**src/rtl/reg_to_axi_master.sv**
```systemverilog
// Bridge from a reg-bus initiator to a single-beat AXI4 master port.
// One transaction in flight at a time. Each write issues AW and W together.
// Each read issues AR and takes back one R beat. The reg initiator sees a
// one-cycle ready pulse that carries rdata and error.
module reg_to_axi_master #(
    parameter int unsigned           AxiAddrWidth = 32,
    parameter int unsigned           AxiDataWidth = 64,
    parameter int unsigned           RegDataWidth = 32,
    parameter int unsigned           AxiIdWidth   = 4,
    parameter logic [AxiIdWidth-1:0] AxiId        = '0
) (
    input  logic                        clk_i,
    input  logic                        rst_i,
    // reg request / response
    input  logic [AxiAddrWidth-1:0]     reg_addr_i,
    input  logic                        reg_write_i,
    input  logic [RegDataWidth-1:0]     reg_wdata_i,
    input  logic [RegDataWidth/8-1:0]   reg_wstrb_i,
    input  logic                        reg_valid_i,
    output logic [RegDataWidth-1:0]     reg_rdata_o,
    output logic                        reg_error_o,
    output logic                        reg_ready_o,
    // AW channel
    output logic [AxiIdWidth-1:0]       aw_id_o,
    output logic [AxiAddrWidth-1:0]     aw_addr_o,
    output logic [7:0]                  aw_len_o,
    output logic [2:0]                  aw_size_o,
    output logic [1:0]                  aw_burst_o,
    output logic                        aw_lock_o,
    output logic [3:0]                  aw_cache_o,
    output logic [2:0]                  aw_prot_o,
    output logic [3:0]                  aw_qos_o,
    output logic [3:0]                  aw_region_o,
    output logic [5:0]                  aw_atop_o,
    output logic                        aw_user_o,
    output logic                        aw_valid_o,
    input  logic                        aw_ready_i,
    // W channel
    output logic [AxiDataWidth-1:0]     w_data_o,
    output logic [AxiDataWidth/8-1:0]   w_strb_o,
    output logic                        w_last_o,
    output logic                        w_user_o,
    output logic                        w_valid_o,
    input  logic                        w_ready_i,
    // B channel
    input  logic [AxiIdWidth-1:0]       b_id_i,
    input  logic [1:0]                  b_resp_i,
    input  logic                        b_user_i,
    input  logic                        b_valid_i,
    output logic                        b_ready_o,
    // AR channel
    output logic [AxiIdWidth-1:0]       ar_id_o,
    output logic [AxiAddrWidth-1:0]     ar_addr_o,
    output logic [7:0]                  ar_len_o,
    output logic [2:0]                  ar_size_o,
    output logic [1:0]                  ar_burst_o,
    output logic                        ar_lock_o,
    output logic [3:0]                  ar_cache_o,
    output logic [2:0]                  ar_prot_o,
    output logic [3:0]                  ar_qos_o,
    output logic [3:0]                  ar_region_o,
    output logic                        ar_user_o,
    output logic                        ar_valid_o,
    input  logic                        ar_ready_i,
    // R channel
    input  logic [AxiIdWidth-1:0]       r_id_i,
    input  logic [AxiDataWidth-1:0]     r_data_i,
    input  logic [1:0]                  r_resp_i,
    input  logic                        r_last_i,
    input  logic                        r_user_i,
    input  logic                        r_valid_i,
    output logic                        r_ready_o
);

    localparam int unsigned RegStrbW = RegDataWidth / 8;
    localparam int unsigned AxiStrbW = AxiDataWidth / 8;
    localparam int unsigned NumLanes = AxiDataWidth / RegDataWidth;
    localparam int unsigned RegOffW  = $clog2(RegStrbW);
    localparam int unsigned AxiOffW  = $clog2(AxiStrbW);
    localparam int unsigned LaneW    = (NumLanes > 1) ? (AxiOffW - RegOffW) : 1;

    typedef enum logic [2:0] {
        IDLE,
        WR_ADDR_DATA,
        WR_RESP,
        RD_ADDR,
        RD_DATA,
        DONE
    } state_e;

    state_e                    state_q, state_d;
    logic                      aw_done_q, aw_done_d;
    logic                      w_done_q, w_done_d;
    logic                      error_q, error_d;
    logic [AxiAddrWidth-1:0]   addr_q, addr_d;
    logic [RegDataWidth-1:0]   wdata_q, wdata_d;
    logic [RegStrbW-1:0]       wstrb_q, wstrb_d;
    logic [RegDataWidth-1:0]   rdata_q, rdata_d;
    logic [LaneW-1:0]          lane;
    logic                      aw_hs, w_hs;

    // The ID, user and rlast response fields carry nothing this bridge needs.
    // Only bit 1 of each resp field is used as the error flag.
    logic unused_resp;
    assign unused_resp = ^{b_id_i, b_resp_i[0], b_user_i, r_id_i, r_resp_i[0], r_last_i, r_user_i};

    // The reg word's position inside the wider AXI beat.
    if (NumLanes > 1) begin : g_lane
        assign lane = addr_q[AxiOffW-1:RegOffW];
    end else begin : g_nolane
        assign lane = '0;
    end

    // Both address channels carry the same fixed single-beat attributes.
    assign aw_id_o     = AxiId;
    assign aw_addr_o   = addr_q;
    assign aw_len_o    = 8'd0;
    assign aw_size_o   = 3'(RegOffW);
    assign aw_burst_o  = 2'b01;
    assign aw_lock_o   = 1'b0;
    assign aw_cache_o  = 4'd0;
    assign aw_prot_o   = 3'd0;
    assign aw_qos_o    = 4'd0;
    assign aw_region_o = 4'd0;
    assign aw_atop_o   = 6'd0;
    assign aw_user_o   = 1'b0;

    assign ar_id_o     = AxiId;
    assign ar_addr_o   = addr_q;
    assign ar_len_o    = 8'd0;
    assign ar_size_o   = 3'(RegOffW);
    assign ar_burst_o  = 2'b01;
    assign ar_lock_o   = 1'b0;
    assign ar_cache_o  = 4'd0;
    assign ar_prot_o   = 3'd0;
    assign ar_qos_o    = 4'd0;
    assign ar_region_o = 4'd0;
    assign ar_user_o   = 1'b0;

    // Write data goes out on every lane. The strobe picks the lane the address selects.
    assign w_data_o = {NumLanes{wdata_q}};
    assign w_strb_o = AxiStrbW'(wstrb_q) << (lane * RegStrbW);
    assign w_last_o = 1'b1;
    assign w_user_o = 1'b0;

    assign aw_hs = aw_valid_o && aw_ready_i;
    assign w_hs  = w_valid_o && w_ready_i;

    // Control state: FSM, per-channel handshake flags and the captured error.
    always_ff @(posedge clk_i) begin
        if (rst_i) begin
            state_q   <= IDLE;
            aw_done_q <= 1'b0;
            w_done_q  <= 1'b0;
            error_q   <= 1'b0;
        end else begin
            state_q   <= state_d;
            aw_done_q <= aw_done_d;
            w_done_q  <= w_done_d;
            error_q   <= error_d;
        end
    end

    // Request and response payload. It is only observed through the FSM, so it needs no reset.
    always_ff @(posedge clk_i) begin
        addr_q  <= addr_d;
        wdata_q <= wdata_d;
        wstrb_q <= wstrb_d;
        rdata_q <= rdata_d;
    end

    // Next-state logic: sequence the AXI handshakes of one transaction.
    always_comb begin
        state_d   = state_q;
        aw_done_d = aw_done_q;
        w_done_d  = w_done_q;
        error_d   = error_q;
        addr_d    = addr_q;
        wdata_d   = wdata_q;
        wstrb_d   = wstrb_q;
        rdata_d   = rdata_q;
        unique case (state_q)
            IDLE: begin
                if (reg_valid_i) begin
                    addr_d    = reg_addr_i;
                    wdata_d   = reg_wdata_i;
                    wstrb_d   = reg_wstrb_i;
                    rdata_d   = '0;
                    error_d   = 1'b0;
                    aw_done_d = 1'b0;
                    w_done_d  = 1'b0;
                    state_d   = reg_write_i ? WR_ADDR_DATA : RD_ADDR;
                end
            end
            WR_ADDR_DATA: begin
                // AW and W can complete in any order, including the same cycle.
                aw_done_d = aw_done_q | aw_hs;
                w_done_d  = w_done_q | w_hs;
                if (aw_done_d && w_done_d) begin
                    state_d = WR_RESP;
                end
            end
            WR_RESP: begin
                if (b_valid_i) begin
                    error_d = b_resp_i[1];
                    state_d = DONE;
                end
            end
            RD_ADDR: begin
                if (ar_ready_i) begin
                    state_d = RD_DATA;
                end
            end
            RD_DATA: begin
                if (r_valid_i) begin
                    rdata_d = r_data_i[lane*RegDataWidth +: RegDataWidth];
                    error_d = r_resp_i[1];
                    state_d = DONE;
                end
            end
            DONE: begin
                state_d = IDLE;
            end
            default: begin
                state_d = IDLE;
            end
        endcase
    end

    // Outputs decode from registered state only. This keeps every valid independent of its ready.
    always_comb begin
        aw_valid_o  = 1'b0;
        w_valid_o   = 1'b0;
        b_ready_o   = 1'b0;
        ar_valid_o  = 1'b0;
        r_ready_o   = 1'b0;
        reg_ready_o = 1'b0;
        reg_rdata_o = '0;
        reg_error_o = 1'b0;
        unique case (state_q)
            WR_ADDR_DATA: begin
                aw_valid_o = !aw_done_q;
                w_valid_o  = !w_done_q;
            end
            WR_RESP: b_ready_o = 1'b1;
            RD_ADDR: ar_valid_o = 1'b1;
            RD_DATA: r_ready_o = 1'b1;
            DONE: begin
                reg_ready_o = 1'b1;
                reg_rdata_o = rdata_q;
                reg_error_o = error_q;
            end
            default: begin
            end
        endcase
    end

endmodule

```
**config.mk**
```make
export PLATFORM = asap7
export DESIGN_NAME = reg_to_axi_master
export DESIGN_NICKNAME = d
export VERILOG_FILES = /design/src/rtl/reg_to_axi_master.sv
export SDC_FILE = /design/constraint.sdc
export NUM_CORES = 1
export LEC_CHECK = 0
export BUFFER_PORTS_ARGS = -buffer_cell BUFx3_ASAP7_75t_R
export CORE_ASPECT_RATIO = 1.4
export CORE_UTILIZATION = 35
export CORNER = BC
export CTS_CLUSTER_DIAMETER = 30
export DETAILED_ROUTE_END_ITERATION = 8
export GPL_ROUTABILITY_DRIVEN = 0
export PLACE_DENSITY = 0.69
export SETUP_SLACK_MARGIN = 2.0
export SKIP_LAST_GASP = 1
export SYNTH_ARGS = -nofsm -noshare
export SYNTH_HDL_FRONTEND = slang
export SYNTH_SLANG_ARGS = --single-unit
```
**constraint.sdc**
```tcl
# times in ps, capacitances in fF
create_clock -name clk_i -period 300 [get_ports clk_i]
set_input_delay 0 -clock clk_i [delete_from_list [all_inputs] [get_ports clk_i]]
set_output_delay 0 -clock clk_i [all_outputs]
set_load 0.5 [all_outputs]
```
Word level (Yosys, flattened, before mapping) --
Index checks and enable logic that the tools add are counted.
Word-level totals: output and inout port bits 251, logic and storage cells 60, register bits 106, input port bits 156
Operators by class: bitwise operators 2, mux-type cells 24, eq/ne operators 10, shifts and indexed selects 2, reduce and logical (&&, ||, !) cells 14
Operators with widths (count):
- $mux W32 | 3
- $pmux W32 S2 | 1
- $shiftx A64 B7 Y32 | 1
- $mux W3 | 5
- $pmux W3 S5 | 1
- $mux W1 | 10
- $ne A2 B2 Y1 const B | 5
- $shl A4 B3 Y8 | 1
- $eq A3 B2 Y1 const B | 2
- $eq A3 B3 Y1 const B | 2
- $reduce_and A5 Y1 | 1
- $pmux W1 S2 | 2
- $reduce_and A2 Y1 | 2
- $reduce_and A4 Y1 | 1
- $reduce_bool A2 Y1 | 2
- $eq A3 B1 Y1 const B | 1
- $logic_and A1 B1 Y1 | 3
- $logic_not A3 Y1 | 1
- $pmux W1 S3 | 1
- $reduce_and A3 Y1 | 1
- $reduce_bool A3 Y1 | 1
- $logic_not A1 Y1 | 2
- $mux W2 | 1
- $or A1 B1 Y1 | 2

Longest topological paths before layout --
Gate-level depths: netlist (run 1).
depth in word-level cells 7, depth in mapped cells 7, depth with buffers taken out 5

Worst setup path after synthesis (run 1) --
Ideal clock, no wire load.
path kind flip-flop to flip-flop, from register state_q[1], to register rdata_q[10], setup slack 118.2 ps, data arrival time 166.7 ps, library setup time 15.0 ps, path buffers 2, period minus slack after synthesis 181.8 ps, data required time 285.0 ps, cell stages (with the launch flop) 8, cells stage by stage DFFHQNx1 > AND2x4 > AND3x1 > BUFx6f > AO21x2 > BUFx6f > AND3x1 > AO21x2
On the way: cells in the longest elaborated chain, start to end 3, elaborated cells between the ends (all ways) 7, classes of those cells eq/ne: 3; mux: 1; reduce/logical: 3
Ends and longest elaborated chain:
- start: declaration | RTL line 91 | state_e state_q, state_d;
- start signal: assignment | RTL line 157 | state_q <= state_d;
- $eq A3 B3 Y1 / $logic_not A3 Y1 (equally long branches) | RTL line 182 | unique case (state_q)
- $ne A2 B2 Y1 (no source line) / $reduce_bool A2 Y1 (equally long branches)
- $reduce_and A3 Y1 (no source line)
- end signal: assignment | RTL line 169 | rdata_q <= rdata_d;
- end: declaration | RTL line 98 | logic [RegDataWidth-1:0] rdata_q, rdata_d;
Several ways; a longest one is shown, not always the timed one. A chain may end at the register's enable or synchronous reset.

Worst setup path after layout (run 1) --
from register state_q[2], to register rdata_q[31]
Same word-level chain as after synthesis.

==> results of run 1 <==
logic make-up after synthesis:
| family | share of synthesized area (%) |
|---|---|
| buffers and inverters | 23.00 |
| other | 0.1089 |
| AO/OA/AOI/OAI | 17.07 |
| flip-flops | 38.49 |
| AND/OR/NAND/NOR | 21.33 |
state kept, by name, indices dropped and copies added (netlist names):
register and flops:
aw_done_q 1, error_q 1, w_done_q 1, ar_addr_o 32, rdata_q 32, wdata_q 32
wstrb_q 4, state_q 3
cell type report:
class / instances / area, sq um
fillers: 1003 / 93.65
repair buffers: 713 / 56.82
multi-input cells: 340 / 30.95
flip-flops and latches: 106 / 30.91
inverters: 109 / 4.782
well taps: 132 / 3.849
tie cells: 76 / 3.324
clock buffers: 14 / 2.420
clock inverters: 2 / 0.3937
worst max path at each step:
stage | startpoint | to | slack, ps | depth (start not counted)
4_1_cts | state_q[2] | rdata_q[20] | 71 | 5
3_5_place_dp | state_q[2] | rdata_q[25] | 69 | 5
6_report | state_q[2] | rdata_q[31] | 59 | 6
3_3_place_gp | state_q[2] | rdata_q[26] | 69 | 5
5_1_grt | state_q[2] | rdata_q[0] | 50 | 6
2_1_floorplan | state_q[1] | rdata_q[10] | 118 | 7
timing repair:
| action | 4_1_cts | 5_1_grt |
|---|---|---|
| endpoints found under the hold margin | 106 | 103 |
| hold buffers | 222 | 167 |
| setup buffers | 0 | 0 |
power groups by stage:
stage	logic, uW	clock network [uW]	registers (uW)
global placement	1530	0	1120
CTS	1800	417	1100
global route	2040	429	1120
detailed placement	1540	0	1120
floorplan	1120	0	1100
finish	1940	409	1100
stage by stage:
step	cell area (sq um)	utilization, %	total power [uW]	std cells
after floorplan	83.54	-	2216	808
after global placement	102.3	45.04	2653	1087
after detailed placement	102.3	45.04	2654	1087
after CTS	121.3	53.40	3320	1325
after global routing	133.5	58.76	3580	1492
final	133.5	58.76	3457	1492
synth_stat cells:
library cell and n:
AO21x2 31, BUFx2 163, BUFx6f 10, INVx2 1
AND3x1 36, AND4x1 2, NOR2x1 110, OR2x2 2
AOI21x1 3, OA211x2 4, TIEHIx1 1, AND2x4 2
AO21x1 103, INVx1 108, DFFHQNx1 106, OR3x1 2
AOI211x1 2, AND2x2 35, OAI21x1 1, NAND2x1 4
BUFx3 4, OR4x1 1, AO22x1 1, AO32x1 1
TIELOx1 1
worst register-to-register path: stages, from the launching register on:
cell and delay, ps:
DFFHQNx1 62, INVx1 24, AND2x4 30, AO21x2 66
AND3x1 31, AO21x1 12, BUFx2 13
metal layers:
layer  vias to the layer above  routed length [microns]
M7                           -                        0
M3                         662                     1156
M4                         181                      394
M1                        3282                        -
M5                           0                      166
M6                           0                        0
M2                        3865                      783
==> out/metrics.cfg, run 1 <==
[global_routing]
m4_usage_pct = 5.673
m2_usage_pct = 17.44
grt.busiest_layer = M2
overflow = 0
grt_pass1_vias = 7286
m3_usage_pct = 16.49
track_usage_pct = 8.879
grt_pass1_wl_microns = 3345
grt_start_max_net_pins = 57

[synth]
syn_inst = 734
ys_seq_elements = 106
yosys_warnings = 1
synth_area_sq_um = 80.31
synth.distinct_cells = 25
yosysTopAreaCellShare_pct = 38.49
yosys-top-cells-area = DFFHQNx1, BUFx2, NOR2x1, AO21x1, INVx1
seq_area_frac_synth_pct = 38.49
yosysTopAreaCell = DFFHQNx1
synth.avg_cell_area_sq_um = 0.1094

[setup_path]
endpoint_kind = register
ff2ff_path_depth = 6
cpPeakStageDelay_ps = 62
rr_endpoint = rdata_q[31]
start_kind = register
r2r_start = state_q[2]
critical_path.top_delay_family = compound AO/OA/AOI/OAI gates
path_max_fanout = 36
critPathBufInv = 2
required_ps = 346
worstPathCellList = INVx1, AND2x4, AO21x2, AND3x1, AO21x1, BUFx2
reg2reg_slack_ps = 59
cp_data_arrival_time_ps = 287
critPathSlowestCell = DFFHQNx1
path_class = register to register

[clock_tree]
clkTransAtPathRegs_ps = 23
cts_buffers = 9
cts_max_path_buffers = 2
htree_levels = 3
cts_tree = done
cts_sinks = 106
cts_resized = 0
cts_root_buf = BUFx4
clk_latency_ps = 51

[floorplan]
start_util_pct = 35.36
rows = 66
dieArea_sq_um = 294.9
io_pins = 407
core_region_area_sq_um = 227.1
die_h_microns = 19.92
die_x_microns = 14.80

[timing]
hold_slack_ps = 3.375
fin_setup_tns_ps = 0
setup_violations = 0
hold_viol_final = 0
max-slew-margin-rel_pct = 59.00
finalCriticalPeriod_ps = 240.7
clock.fmax_mhz = 4154
finClkSkew_ps = 4.348
finalCritPeriodShare_pct = 80.24
postLayoutSetupSlackWorst_ps = 59.29
final-max-slew-violation-count = 0
rsz0062_at_grt = no
tightest_slew_ps = 131.2

[power_and_ir_drop]
power_density_mw_per_mm2 = 25910
pwr-share-seq_pct = 31.9
pwr-share-clk_pct = 11.8
p_int_uw = 2322
switching_share_pct = 32.82
pwr-share-comb_pct = 56.2
ir_drop_uv = 6895
power.switching_uw = 1135
power.leakage_uw = 0.08108

[route]
dr.pass1.iters = 4
drtIter0Drc = 141
num_vias = 7990
wire_per_inst_microns = 1.676
drc = 0
detail_route.wirelength_microns = 2501
drtAntennaViolNets = 0
vias_per_cell = 5.355

[finish]
final_cell_mix = BUFx2, BUFx3, NOR2x1
drive_above_1_share_pct = 59.19
layout_commonest_cell = BUFx2
nets = 1511
diodes = 0
area_growth_pct = 66.18

[status]
outcome = completed

[place]
hpwl_microns = 1567
pre_cts_ws_ps = 69.45
port_buffers = 317

[flow_run]
max-cap-violations = 0

[min_path]
hold_end = rdata_q[9]
worstHoldPathCells = 4
hp-start = r_valid_i
hold_path.class = input port to register

No activity file was read; power rests on OpenSTA's default activity.
==> run 2, diff against run 1 <==
Settings changed: PLACE_DENSITY 0.69 to 0.71.
Clock period 300 ps to 200 ps, I/O delays scaled along.
==> out/metrics.cfg, run 2 (synthesis gave the netlist of run 1 again) <==
[min_path]
hold_end = ar_addr_o[27]  ; was rdata_q[9]
hold_path.class = input port to register  ; unchanged
worstHoldPathCells = 6  ; was 4
hp-start = reg_addr_i[27]  ; was r_valid_i

[place]
pre_cts_ws_ps = 19.05  ; was 69.45 ps
dpl_cell_area_sq_um = 103.3  ; was 102.3 sq um
port_buffers = 317  ; unchanged
hpwl_microns = 1605  ; was 1567 microns

[finish]
fin_area_sq_um = 137.3  ; was 133.5 sq um
drive_above_1_share_pct = 61.37  ; was 59.19%
nets = 1554  ; was 1511
diodes = 0  ; unchanged
fill_cells = 962  ; was 1003
final_cell_mix = BUFx2, BUFx3, INVx1  ; was BUFx2, BUFx3, NOR2x1
area_growth_pct = 71.01  ; was 66.18%
layout_commonest_cell = BUFx2  ; unchanged

[power_and_ir_drop]
switching_share_pct = 34.54  ; was 32.82%
ir_drop_uv = 10440  ; was 6895 uV
power_density_mw_per_mm2 = 37520  ; was 25910 mW/mm^2
pwr-share-clk_pct = 8.9  ; was 11.8%
power.leakage_uw = 0.08505  ; was 0.08108 uW
power.switching_uw = 1780  ; was 1135 uW
p_int_uw = 3373  ; was 2322 uW
pwr-share-comb_pct = 58.9  ; was 56.2%
pwr-share-seq_pct = 32.2  ; was 31.9%

[status]
violations = setup timing
outcome = complete, but fails checks  ; was completed

[setup_path]
required_ps = 200  ; was 346 ps
endpoint_kind = primary output  ; was register
path_max_fanout = 7  ; was 36
r2r_start = state_q[1]  ; was state_q[2]
reg2reg_slack_ps = 8  ; was 59 ps
cp_data_arrival_time_ps = 200  ; was 287 ps
crit_start = state_q[1]  ; was state_q[2]
rr_endpoint = wdata_q[15]  ; was rdata_q[31]
path_class = register to primary output  ; was register to register
ff2ff_path_depth = 8  ; was 6
start_kind = register  ; unchanged

[floorplan]
dieArea_sq_um = 294.9  ; unchanged
start_util_pct = 35.36  ; unchanged
die_h_microns = 19.92  ; unchanged
rows = 66  ; unchanged
die_x_microns = 14.80  ; unchanged
io_pins = 407  ; unchanged
core_region_area_sq_um = 227.1  ; unchanged

[timing]
finalCritPeriodShare_pct = 100.0
max-slew-margin-rel_pct = 82.31  ; was 59.00%
tightest_slew_ps = 56.61  ; was 131.2 ps
setup_violations = 2  ; was 0
final-max-slew-violation-count = 0  ; unchanged
rsz0062_at_grt = yes  ; was no
postLayoutSetupSlackWorst_ps = -0.08868  ; was 59.29 ps
finClkSkew_ps = 3.694  ; was 4.348 ps
clock.fmax_mhz = 4998
finalCriticalPeriod_ps = 200.1
hold_viol_final = 0  ; unchanged

[clock_tree]
cts_tree = done  ; unchanged
clk_latency_ps = 50  ; was 51 ps
clkTransAtPathRegs_ps = 26  ; was 23 ps
cts_max_path_buffers = 2  ; unchanged
cts_buffers = 9  ; unchanged
cts_root_buf = BUFx4  ; unchanged
cts_sinks = 106  ; unchanged
htree_levels = 3  ; unchanged

[route]
drc = 0  ; unchanged
wire_per_inst_microns = 1.696  ; was 1.676 microns
drtAntennaViolNets = 0  ; unchanged
drtIter0Drc = 160  ; was 141
detail_route.wirelength_microns = 2603  ; was 2501 microns
vias_per_cell = 5.459  ; was 5.355
dr.pass1.iters = 3  ; was 4
num_vias = 8379  ; was 7990

[global_routing]
grt_start_max_net_pins = 64  ; was 57
grt_pass1_wl_microns = 3392  ; was 3345 microns
overflow = 0  ; unchanged
track_usage_pct = 8.902  ; was 8.879%
grt_pass1_vias = 7503  ; was 7286

[flow_run]
max-cap-violations = 0  ; unchanged

[run 2: cell types whose count changed in the layout (fill, tap and decap cells not counted), sizes merged]
cell,previous run,this run
INV,110,114
BUF,727,766
[run 2: what timing repair did]
action / 4_1_cts / 5_1_grt
setup buffers: 2 / 4
pin swaps: 1 / 2
setup endpoints to repair: 30 / 58
hold buffers: 227 / 186
endpoints found under the hold margin: 106 / 96
cloned: 1 / 2
resized for setup: 6 / 20
[run 2: how the worst max path moves through the flow]
stage | endpoint | depth (start not counted)
5_1_grt | reg_rdata_o[23] | 6
4_1_cts | reg_rdata_o[23] | 6
3_3_place_gp | rdata_q[24] | 6
2_1_floorplan | rdata_q[10] | 7
6_report | reg_rdata_o[11] | 6
3_5_place_dp | rdata_q[25] | 6
[run 2: metal layers]
metal / routed length [microns] / up-vias / track usage (%)
M5: 179 / 0 / 3.959
M2: 822 / 4178 / 16.49
M7: 0 / - / 0
M3: 1257 / 637 / 17.67
M1: - / 3368 / -
M4: 343 / 196 / 5.604
M6: 0 / 0 / 0
[run 2: critical path: stages, from the launching register on]
cell	delay [ps]
DFFHQNx1	42
BUFx3	17
INVx3	6
OR3x2	31
BUFx2	28
NOR2x1	10
BUFx3	13
[run 2: area by class of cell]
type / count / area (sq um) / share of cell area [%]
sequential: 106 / 30.92 / 22.52
tap: 132 / 3.849 / 2.803
tie: 76 / 3.324 / 2.421
multi-input combinational: 340 / 31.55 / 22.97
inverter: 109 / 4.811 / 3.504
timing repair buffer: 756 / 61.00 / 44.42
clock buffer: 10 / 0.9914 / 0.7219
clock inverter: 6 / 0.8748 / 0.6370
[run 2: power groups by stage]
stage / logic, uW / registers [uW] / clock network [uW]
finish: 3040 / 1660 / 458
CTS: 2740 / 1640 / 466
detailed placement: 2360 / 1670 / 0
global route: 3170 / 1680 / 480
global placement: 2350 / 1670 / 0
floorplan: 1670 / 1650 / 0
[run 2: metrics by stage]
| stage | TNS [ps] | power [uW] | hold slack (ps) | std cells | utilization [%] |
|---|---|---|---|---|---|
| 2_1_floorplan | 0 | 3324 | -5.266 | 808 | - |
| 3_3_place_gp | 0 | 4024 | 9.725 | 1097 | 45.47 |
| 3_5_place_dp | 0 | 4033 | 9.856 | 1097 | 45.47 |
| 4_1_cts | -3.522 | 4846 | -22.30 | 1343 | 53.77 |
| 5_1_grt | -127.7 | 5329 | 3.355 | 1535 | 60.47 |
| 6_report | -0.1229 | 5153 | 5.704 | 1535 | 60.47 |
==> run 3, diff against run 2 <==
Settings changed: BUFFER_PORTS_ARGS -buffer_cell BUFx3_ASAP7_75t_R to not set, DONT_BUFFER_PORTS set to 1, GPL_ROUTABILITY_DRIVEN 0 to not set, PLACE_DENSITY 0.71 to 0.54.
==> out/metrics.cfg, run 3 (synthesis gave the netlist of run 1 again) <==
[status]
outcome = complete, but fails checks  ; unchanged
violations = hold timing  ; was setup timing

[finish]
final_cell_mix = BUFx2, NOR2x1, INVx1  ; was BUFx2, BUFx3, INVx1
multi_input_area_sq_um = 30.97  ; was 31.55 sq um
drive_above_1_share_pct = 46.21  ; was 61.37%
fill_cells = 1020  ; was 962
area_growth_pct = 30.81  ; was 71.01%
regArea_sq_um = 30.91  ; was 30.92 sq um
nets = 1179  ; was 1554
layout_commonest_cell = BUFx2  ; unchanged
fin_cells = 1160  ; was 1535
diodes = 0  ; unchanged

[setup_path]
critical_path.top_delay_family = simple AND/OR/NAND/NOR gates  ; was buffers and inverters
path_max_fanout = 32  ; was 7
cp_data_arrival_time_ps = 239  ; was 200 ps
critPathBufInv = 3  ; was 4
path_class = register to register  ; was register to primary output
cpPeakStageDelay_ps = 42  ; about the same
crit_path_frequent_cell = AO21x2  ; was BUFx3
worstPathCellList = BUFx3, AND2x4, AND3x4, AO21x2, BUFx10, AND3x1, BUFx2, AO21x2  ; was BUFx3, INVx3, OR3x2, BUFx2, NOR2x1, BUFx3
critPathSlowestCell = DFFHQNx1  ; unchanged
required_ps = 247  ; was 200 ps
endpoint_kind = register  ; was primary output
start_kind = register  ; unchanged

[timing]
rsz0062_at_grt = yes  ; unchanged
hold_viol_final = 96  ; was 0
tightest_slew_ps = 67.74  ; was 56.61 ps
postLayoutSetupSlackWorst_ps = 7.399  ; was -0.08868 ps
finalCriticalPeriod_ps = 192.6  ; was 200.1 ps
max-slew-margin-rel_pct = 78.83  ; was 82.31%
clock.fmax_mhz = 5192  ; was 4998 MHz
finClkSkew_ps = 4.319  ; was 3.694 ps
finalCritPeriodShare_pct = 96.30  ; was 100.0%
final-max-slew-violation-count = 0  ; unchanged
hold_slack_ps = -19.80  ; was 5.704 ps
setup_violations = 0  ; was 2
fin_setup_tns_ps = 0  ; was -0.1229 ps

[global_routing]
m2_usage_pct = 13.24  ; was 16.49%
m3_usage_pct = 14.28  ; was 17.67%
grt_pass1_wl_microns = 2746  ; was 3392 microns
grt.busiest_layer = M3  ; unchanged
m4_usage_pct = 5.193  ; was 5.604%
grt_start_max_net_pins = 38  ; was 64
track_usage_pct = 7.391  ; was 8.902%
overflow = 0  ; unchanged
grt_pass1_vias = 5821  ; was 7503

[min_path]
hold_path.class = input port to register  ; unchanged

[floorplan]
die_x_microns = 14.80  ; unchanged
rows = 66  ; unchanged
dieArea_sq_um = 294.9  ; unchanged
io_pins = 407  ; unchanged
die_h_microns = 19.92  ; unchanged
start_util_pct = 35.36  ; unchanged
core_region_area_sq_um = 227.1  ; unchanged

[clock_tree]
clkTransAtPathRegs_ps = 24  ; was 26 ps
cts_buffers = 9  ; unchanged
cts_max_path_buffers = 2  ; unchanged
clk_latency_ps = 52  ; was 50 ps
cts_root_buf = BUFx4  ; unchanged
htree_levels = 3  ; unchanged
cts_tree = done  ; unchanged
cts_sinks = 106  ; unchanged

[route]
drc = 0  ; unchanged
detail_route.wirelength_microns = 2115  ; was 2603 microns
drtAntennaViolNets = 0  ; unchanged
num_vias = 6582  ; was 8379
vias_per_cell = 5.674  ; was 5.459
drtIter0Drc = 92  ; was 160
dr.pass1.iters = 3  ; unchanged
wire_per_inst_microns = 1.823  ; was 1.696 microns

[power_and_ir_drop]
ir_drop_uv = 8467  ; was 10440 uV
power.leakage_uw = 0.06012  ; was 0.08505 uW
power_density_mw_per_mm2 = 40460  ; was 37520 mW/mm^2
p_total_uw = 4250  ; was 5153 uW

[place]
pre_cts_ws_ps = 20.28  ; was 19.05 ps
post-place-cells = 782  ; was 1097
hpwl_microns = 1371  ; was 1605 microns
port_buffers = 0  ; was 317
gp_congestion = 0.5801

[flow_run]
max-cap-violations = 0  ; unchanged

-- run 3: changes by cell type in the layout (fill, tap and decap cells not counted), moves of 2 or more --
cell / before / now
BUFx2: 415 / 357
NOR2x2: 10 / 0
CKINVDCx5p33: 0 / 2
NOR2x1: 100 / 110
BUFx6f: 3 / 7
BUFx4f: 0 / 2
INVx5: 4 / 1
BUFx3: 334 / 14
INVx3: 1 / 3
-- run 3: per-stage QoR --
stage	instance area, sq um	utilization (%)	hold slack, ps
final	105.0	46.26	-19.80
after global routing	105.0	46.26	-23.27
after CTS	90.45	39.83	-43.82
after detailed placement	75.83	33.39	-4.077
after global placement	75.83	33.39	-4.499
after floorplan	83.54	-	-5.266
-- run 3: where the power goes --
| group | switching (uW) | internal [uW] | leakage (uW) |
|---|---|---|---|
| clock | 293 | 228 | 0.00174 |
| sequential | 255 | 1390 | 0.0168 |
| combinational | 972 | 1110 | 0.0416 |
| total | 1520 | 2730 | 0.0601 |
-- run 3: area by class of cell --
cell class	instances	area share (%)
multi-input combinational	340	29.48
sequential	106	29.42
clock buffer	11	1.513
timing repair buffer	381	27.33
tie	76	3.164
inverter	109	4.580
clock inverter	5	0.8466
tap	132	3.664
-- run 3: final timing paths --
check	startpoint	to	slack [ps]	depth (start not counted)
setup / recovery	state_q[1]	rdata_q[5]	7	8
hold / removal	rst_i	w_done_q	-20	4
setup reg to reg	state_q[1]	rdata_q[5]	7	8
hold reg to reg	w_done_q	w_done_q	44	1
-- run 3: per-layer routing --
metal	share of wire (%)	wire [microns]	vias to the layer above
M1	-	-	2618
M2	31	648	3177
M3	47	987	557
M4	15	320	230
M5	7.5	158	0
M6	0	0	0
M7	0	0	-
-- run 3: what timing repair did --
action	in CTS	in global routing
setup buffers	2	3
hold buffers	163	194
pin swaps	1	2
endpoints found under the hold margin	106	104
endpoints found under the setup margin	34	40
resized for setup	4	6
-- run 3: worst min-delay path, stage by stage --
cell	delay, ps
BUFx2	10
BUFx2	11
BUFx2	16
AOI211x1	8
